`src/rtl/ins_fetcher_pkg.sv`:
```
// Shared widths, reset PC and fetch FSM encodings for the instruction fetcher.
package ins_fetcher_pkg;

  localparam int ADDR_WIDTH = 32;
  localparam int INS_WIDTH  = 32;

  localparam logic [ADDR_WIDTH-1:0] RESET_PC = 32'h0000_0000;

  typedef enum logic [1:0] {
    IDLE    = 2'd0,
    WAIT    = 2'd1,
    DISCARD = 2'd2
  } fetch_state_t;

endpackage

```
`src/rtl/ins_fetcher_queue.sv`:
```
// In-order fetch queue: show-ahead FIFO of {instruction, pc, predicted-jump}.
// Head outputs read as zero while the queue is empty.
module fetch_queue #(
  parameter int DEPTH  = 4,
  parameter int ADDR_W = 32,
  parameter int INS_W  = 32
) (
  input  logic                   clk,
  input  logic                   rst,
  input  logic                   en,
  input  logic                   clear,
  input  logic                   push,
  input  logic [INS_W-1:0]       push_ins,
  input  logic [ADDR_W-1:0]      push_pc,
  input  logic                   push_jump,
  input  logic                   pop,
  output logic [INS_W-1:0]       head_ins,
  output logic [ADDR_W-1:0]      head_pc,
  output logic                   head_jump,
  output logic [$clog2(DEPTH):0] count,
  output logic                   empty,
  output logic                   full
);

  localparam int PTR_W = $clog2(DEPTH);
  localparam int CNT_W = PTR_W + 1;

  logic [INS_W-1:0]  ins_mem [DEPTH];
  logic [ADDR_W-1:0] pc_mem  [DEPTH];
  logic [DEPTH-1:0]  jump_mem;
  logic [PTR_W-1:0]  head_ptr;
  logic [PTR_W-1:0]  tail_ptr;

  assign empty     = (count == '0);
  assign full      = (count == CNT_W'(DEPTH));
  assign head_ins  = empty ? '0 : ins_mem[head_ptr];
  assign head_pc   = empty ? '0 : pc_mem[head_ptr];
  assign head_jump = empty ? 1'b0 : jump_mem[head_ptr];

  // Pointer and occupancy bookkeeping; clear wins over push/pop.
  always_ff @(posedge clk) begin
    if (!rst) begin
      head_ptr <= '0;
      tail_ptr <= '0;
      count    <= '0;
    end else if (en) begin
      if (clear) begin
        head_ptr <= '0;
        tail_ptr <= '0;
        count    <= '0;
      end else begin
        if (push) tail_ptr <= tail_ptr + PTR_W'(1);
        if (pop)  head_ptr <= head_ptr + PTR_W'(1);
        case ({push, pop})
          2'b10:   count <= count + CNT_W'(1);
          2'b01:   count <= count - CNT_W'(1);
          default: count <= count;
        endcase
      end
    end
  end

  // Entry storage; contents are only meaningful between head and tail.
  always_ff @(posedge clk) begin
    if (en && push && !clear) begin
      ins_mem[tail_ptr]  <= push_ins;
      pc_mem[tail_ptr]   <= push_pc;
      jump_mem[tail_ptr] <= push_jump;
    end
  end

  a_no_pop_empty: assert property (@(posedge clk) disable iff (!rst)
    (en && !clear) |-> !(pop && empty));
  a_no_push_full: assert property (@(posedge clk) disable iff (!rst)
    (en && !clear) |-> !(push && full));

endmodule

```
`src/rtl/ins_fetcher.sv`:
```
// Fetch stage: owns the fetch PC, keeps one ICache request in flight, routes
// each response through the Predictor and into the fetch queue.
//
//   state   | meaning
//   IDLE    | no request outstanding; issue when the queue has room
//   WAIT    | request to pc outstanding; response is pushed and pc advances
//   DISCARD | request outstanding but stale after a flush; drop its response
module ins_fetcher #(
  parameter int                ADDR_W      = ins_fetcher_pkg::ADDR_WIDTH,
  parameter int                INS_W       = ins_fetcher_pkg::INS_WIDTH,
  parameter int                QUEUE_DEPTH = 4,
  parameter logic [ADDR_W-1:0] RESET_PC    = ins_fetcher_pkg::RESET_PC
) (
  input  logic              clk,
  input  logic              rst,
  input  logic              rdy,
  output logic              ic_req_valid,
  output logic [ADDR_W-1:0] ic_req_addr,
  input  logic              ic_resp_valid,
  input  logic [INS_W-1:0]  ic_resp_ins,
  output logic [ADDR_W-1:0] pred_pc_cur,
  output logic [INS_W-1:0]  pred_ins_cur,
  input  logic              pred_enable,
  input  logic [ADDR_W-1:0] pred_pc,
  input  logic              pred_jump,
  output logic              disp_valid,
  output logic [INS_W-1:0]  disp_ins,
  output logic [ADDR_W-1:0] disp_pc,
  output logic              disp_pred_jump,
  input  logic              disp_ready,
  input  logic              rob_flush,
  input  logic [ADDR_W-1:0] rob_redirect_pc
);
  import ins_fetcher_pkg::*;

  localparam int CNT_W = $clog2(QUEUE_DEPTH) + 1;

  fetch_state_t      state, state_nxt;
  logic [ADDR_W-1:0] pc, pc_nxt;
  logic              q_push, q_pop, q_clear;
  logic              q_empty, q_full;
  logic [CNT_W-1:0]  q_count;

  assign ic_req_addr  = pc;
  assign pred_pc_cur  = pc;
  assign pred_ins_cur = ic_resp_ins;
  assign disp_valid   = rst & rdy & ~q_empty;
  assign q_pop        = disp_valid & disp_ready;

  // Fetch PC and FSM state; rdy low freezes everything.
  always_ff @(posedge clk) begin
    if (!rst) begin
      state <= IDLE;
      pc    <= RESET_PC;
    end else if (rdy) begin
      state <= state_nxt;
      pc    <= pc_nxt;
    end
  end

  // Request issue, response acceptance and redirect; flush overrides all.
  always_comb begin
    ic_req_valid = 1'b0;
    state_nxt    = state;
    pc_nxt       = pc;
    q_push       = 1'b0;
    q_clear      = 1'b0;
    case (state)
      IDLE: begin
        ic_req_valid = rst & rdy & ~rob_flush & (q_count < CNT_W'(QUEUE_DEPTH));
        if (ic_req_valid) state_nxt = WAIT;
      end
      WAIT: begin
        if (rob_flush) begin
          state_nxt = ic_resp_valid ? IDLE : DISCARD;
        end else if (ic_resp_valid) begin
          q_push    = 1'b1;
          pc_nxt    = pred_enable ? pred_pc : pc + ADDR_W'(4);
          state_nxt = IDLE;
        end
      end
      DISCARD: begin
        // A response here retires the stale request even in a flush cycle,
        // otherwise nothing would ever bring the FSM back to IDLE.
        if (ic_resp_valid) state_nxt = IDLE;
      end
      default: state_nxt = IDLE;
    endcase
    if (rob_flush) begin
      q_clear = 1'b1;
      pc_nxt  = rob_redirect_pc;
    end
  end

  fetch_queue #(
    .DEPTH  (QUEUE_DEPTH),
    .ADDR_W (ADDR_W),
    .INS_W  (INS_W)
  ) u_queue (
    .clk       (clk),
    .rst       (rst),
    .en        (rdy),
    .clear     (q_clear),
    .push      (q_push),
    .push_ins  (ic_resp_ins),
    .push_pc   (pc),
    .push_jump (pred_jump),
    .pop       (q_pop),
    .head_ins  (disp_ins),
    .head_pc   (disp_pc),
    .head_jump (disp_pred_jump),
    .count     (q_count),
    .empty     (q_empty),
    .full      (q_full)
  );

  a_full_blocks_issue: assert property (@(posedge clk) disable iff (!rst)
    q_full |-> !ic_req_valid);

endmodule
```
`config.mk`:
```
export PLATFORM = ihp-sg13g2
export DESIGN_NAME = ins_fetcher
export DESIGN_NICKNAME = d
export VERILOG_FILES = /design/src/rtl/ins_fetcher_pkg.sv /design/src/rtl/ins_fetcher_queue.sv /design/src/rtl/ins_fetcher.sv
export SDC_FILE = /design/constraint.sdc
export NUM_CORES = 1
export LEC_CHECK = 0
export BUFFER_PORTS_ARGS = -buffer_cell sg13g2_buf_2
export CAP_MARGIN = 20
export CORE_ASPECT_RATIO = 2
export CORE_MARGIN = 17
export CORE_UTILIZATION = 39
export CTS_CLUSTER_SIZE = 6
export DETAILED_ROUTE_END_ITERATION = 10
export HOLD_SLACK_MARGIN = 0.1
export PLACE_DENSITY_LB_ADDON = 0.05
export SLEW_MARGIN = 20
export SYNTH_ARGS = -nofsm -noshare
export SYNTH_HDL_FRONTEND = slang
export SYNTH_HIERARCHICAL = 1
export SYNTH_SLANG_ARGS = --single-unit
```
`constraint.sdc`:
```
create_clock -name clk -period 1.7 [get_ports clk]
set_input_delay 0.34 -clock clk [delete_from_list [all_inputs] [get_ports clk]]
set_output_delay 0.34 -clock clk [all_outputs]
set_load 0.01 [all_outputs]
```
==> results of run 1 <==
==> critical path: stages (launching register included) <==
cell	delay (ns)
dfrbpq_2	0.22
buf_4	0.16
buf_8	0.13
mux4_1	0.25
nor2b_1	0.08
buf_2	0.08
==> power by group <==
group          total (mW)  switching [mW]  internal, mW
Combinational       0.954           0.455         0.499
Sequential           10.1          0.0990          9.96
Clock                8.02            2.43          5.58
Total                19.0            2.99          16.0
==> layer usage <==
| layer | up-vias | wire, um | global-route usage |
|---|---|---|---|
| Metal1 | 5664 | - | - |
| Metal2 | 4810 | 34000 | 0.221 |
| Metal3 | 147 | 26400 | 0.136 |
| Metal4 | 0 | 964 | 0 |
| Metal5 | - | 0 | 0 |
==> per-stage QoR <==
step	cells	TNS [ns]	hold WS [ns]
floorplan	1507	0	0.299
finish	1863	0	0.278
detailed placement	1797	-0.0589	0.310
CTS	1863	-0.0450	0.220
global route	1863	0	0.219
global placement	1797	-0.000850	0.308
==> how the worst max path moves through the flow <==
stage                startpoint                     end  slack (ns)  depth (start not counted)
2_1_floorplan               rst        u_queue/count[1]        0.07                         10
3_3_place_gp          rob_flush  u_queue/ins_mem[1][21]     -0.0008                          9
3_5_place_dp          rob_flush  u_queue/ins_mem[0][13]       -0.02                          9
4_1_cts                register            disp_ins[14]       -0.01                          5
5_1_grt        u_queue/count[0]              disp_pc[5]       0.002                          6
6_report               register            disp_ins[28]        0.15                          5
==> repair_timing <==
item / CTS / global route
endpoints found under the hold margin: 0 / 0
resized for setup: 8 / 13
endpoints found under the setup margin: 38 / 49
==> registers in the layout (all words and copies together), names as in the netlist, named ones only <==
signal	flops
ic_req_addr	32
state	2
u_queue/count	3
u_queue/head_ptr	2
u_queue/ins_mem	128
u_queue/jump_mem	4
u_queue/pc_mem	128
u_queue/tail_ptr	2
==> area by class of cell <==
cell class	instances	share of cell area
clock buffers	66	0.0832
multi-input cells	733	0.315
flip-flops and latches	303	0.415
inverters	22	0.00335
repair buffers	436	0.121
tie cells	303	0.0615
==> impl_metrics.toml, run 1 <==
[layout]
register_area_um2 = 14800
multi_input_area_um2 = 11300
nNetsFinal = 1963
final_cell_mix = "tiehi, dfrbpq_1, buf_2"
utilization = 0.508
final_common_cell = "tiehi"
fin_area_um2 = 35700
n_fill_cell = 3872
area_growth_pct = 29.0
drive_gt1_frac = 0.230
diodes = 0

[power]
cellPowerDensity_nw_per_um2 = 532
peakVddDrop_uv = 10300
finalPower_mw = 19.0
p_leak_nw = 2410

[clocking]
worstSkewPairLatency_ns = 0.29
clock-sinks = 303
cts_root_buf = "buf_16"
cts_tree = "done"
path_clk_slew_ns = 0.02
cts_buffers = 60
postCtsSetupBuffers = 0
cts_hold_buf = 0
cts_buffer_depth = 3
cts_max_level = 3

[floorplan]
fp.dieW_um = 223
initial_core_util = 0.394
tapCellCount = 0
rows = 99
die_area_um2 = 91500
core_area_um2 = 70400
die_h_um = 411
ioPinCount = 267

[grt]
grt_pass1_wl_um = 90900
grt_max_degree = 9
grt_pass1_vias = 11624
grtUsageTotal = 0.0874
grt_overflow = 0
antenna_found_initial = 0

[min_path]
hold_start = "ic_resp_ins[15]"
min_to = "u_queue/ins_mem[1][15]"
min_delay_path_depth = 2
hp-class = "primary input to register"

[routing]
wl_um = 61400
dr.pass1.iters = 4
routedWlPerCell_um = 33.0
ant_nets = 0
drc = 0
vias_per_cell = 5.70
drtIter0Drc = 482
vias = 10621

[timing]
max_slew_margin = 0.854
finalHoldViolCount = 0
fin_skew_ns = 0.0104
tightest_slew_ns = 0.367
fanout_violations = 0
period_share = 0.911
min_period_ns = 1.55
finalMaxSlewViolations = 0
maxClockFrequency_ghz = 0.646
setup_viol = 0
setup_ws_ns = 0.152
rsz0062_at_grt = "false"

[setup_path]
crit_fanout = 8
r2r_start = "state[1]"
crit_path_start_kind = "register"
worstPathArrival_ns = 1.21
r2r-end = "u_queue/ins_mem[0][13]"
critPathKind = "register to output port"
cp.required_ns = 1.36
reg2regPathDepth = 8
worstSetupEndpointType = "output port"
reg2reg_setup_slack_ns = 0.19

[outcome]
status = "complete, no violations"

[place]
gp_congestion = 0.593
pre_cts_ws_ns = -0.0152
placed_area_um2 = 32600
portBuffers = 266
dp.final_hpwl_um = 47900

[run]
drv_cap = 0

[synth]
synth_cells = 1206
synthesis.area_um2 = 27700
ys_warn_count = 4
syn_avg_cell_area_um2 = 23.0
(Power assumes the default switching activity.)
==> inputs of run 2 (changes only) <==
--- a/config.mk
+++ b/config.mk
@@ -14,6 +14,7 @@
 export DETAILED_ROUTE_END_ITERATION = 10
 export HOLD_SLACK_MARGIN = 0.1
 export PLACE_DENSITY_LB_ADDON = 0.05
+export REMOVE_ABC_BUFFERS = 1
 export SLEW_MARGIN = 20
 export SYNTH_ARGS = -nofsm -noshare
 export SYNTH_HDL_FRONTEND = slang
==> impl_metrics.toml, run 2 (synthesis gave the netlist of run 1 again) <==
[outcome]
status = "complete, no violations"

[grt]
grt_pass1_vias = 11790
grtUsageTotal = 0.0874
grt_pass1_wl_um = 91000
antenna_found_initial = 0
grt_overflow = 0
grt_max_degree = 9

[floorplan]
initial_core_util = 0.394
core_area_um2 = 70400
rows = 99
die_h_um = 411
ioPinCount = 267
fp.dieW_um = 223
tapCellCount = 0
die_area_um2 = 91500

[routing]
drc = 0
vias = 10706
dr.pass1.iters = 4
routedWlPerCell_um = 32.3
drtIter0Drc = 518
wl_um = 61200
vias_per_cell = 5.66
ant_nets = 0

[clocking]
cts_root_buf = "buf_16"
cts_max_level = 3
worstSkewPairLatency_ns = 0.28
cts_tree = "done"
path_clk_slew_ns = 0.02
cts_buffer_depth = 3
clock-sinks = 303
cts_hold_buf = 0
cts_buffers = 60

[power]
p_sw_frac = 0.157
cellPowerDensity_nw_per_um2 = 528
clockPowerShare = 0.422
p_sw_mw = 3.00
p_leak_nw = 2390
combPwrFrac = 0.050
peakVddDrop_uv = 7650
internal_power_mw = 16.0
p_seq_frac = 0.528

[layout]
finalNonFillerCells = 1893
drive_gt1_frac = 0.229
utilization = 0.512
nNetsFinal = 1993
final_cell_mix = "dfrbpq_1, tiehi, buf_2"
diodes = 0
fin_area_um2 = 36000
area_growth_pct = 30.0

[timing]
rsz0062_at_grt = "true"
fin_tns_setup_ns = 0
finalMaxSlewViolations = 0
min_period_ns = 1.59
fin_skew_ns = 0.00760
period_share = 0.937
maxClockFrequency_ghz = 0.628
fanout_violations = 0
setup_viol = 0
tightest_slew_ns = 0.345
max_slew_margin = 0.862
finalHoldViolCount = 0

[setup_path]
cp.required_ns = 1.36
crit_path_start_kind = "register"
critPathKind = "register to output port"
worstPathArrival_ns = 1.25
worstSetupEndpointType = "output port"
crit_fanout = 5

[place]
portBuffers = 266
gp_congestion = 0.570
placed_area_um2 = 32900
dp_cells = 1824
dp.final_hpwl_um = 48200

[min_path]
hp-class = "primary input to register"

[run]
drv_cap = 0
-- run 2: changes by cell type in the layout (fill, tap and decap cells not counted), sizes merged --
cell / delta
buf: +30
-- run 2: power groups by stage --
stage          combinational (mW)  clock, mW  sequential (mW)
5_1_grt                      1.05       8.41             10.1
4_1_cts                     0.953       8.13             10.1
6_report                    0.950       8.03             10.1
3_3_place_gp                0.942          0             10.1
3_5_place_dp                0.949          0             10.1
2_1_floorplan               0.489          0             10.1
-- run 2: final timing paths --
check	start	end	slack (ns)	cells after the start
max	register	disp_pc[31]	0.11	5
min	pred_jump	u_queue/jump_mem[0]	0.28	2
max reg2reg	ic_req_addr[5]	ic_req_addr[30]	0.15	6
min reg2reg	u_queue/pc_mem[2][9]	u_queue/pc_mem[2][9]	0.31	1
-- run 2: final cells by class --
cell class / count / area (um2)
Timing Repair Buffer: 466 / 4630
Sequential cell: 303 / 14800
Inverter: 22 / 120
Multi-Input combinational cell: 733 / 11300
Tie cell: 303 / 2200
Clock buffer: 66 / 2970
Fill cell: 3885 / 34400
-- run 2: what timing repair did --
action	4_1_cts	5_1_grt
resized for setup	11	22
setup buffers	3	0
setup endpoints to repair	73	101
pin swaps	2	1
-- run 2: per-stage QoR --
| step | power [mW] | hold WS [ns] | worst slack [ns] |
|---|---|---|---|
| 2_1_floorplan | 10.6 | 0.299 | -1.38 |
| 3_3_place_gp | 11.1 | 0.308 | -0.0678 |
| 3_5_place_dp | 11.1 | 0.309 | -0.311 |
| 4_1_cts | 19.1 | 0.230 | -0.0409 |
| 5_1_grt | 19.5 | 0.226 | -0.0294 |
| 6_report | 19.0 | 0.282 | 0.108 |
-- run 2: layer usage --
metal | part of all wire | vias up | routed length [um] | GRT usage
Metal4 | 0.023 | 0 | 1430 | 0.000645
Metal3 | 0.43 | 194 | 26400 | 0.136
Metal5 | 0 | - | 0 | 0
Metal2 | 0.54 | 4785 | 33300 | 0.220
Metal1 | - | 5727 | - | -
-- run 2: critical path: stages (launching register included) --
cell and delay, ns:
dfrbpq_1 0.22, buf_4 0.17, buf_4 0.16, mux4_1 0.24, nor2b_1 0.09, buf_2 0.09
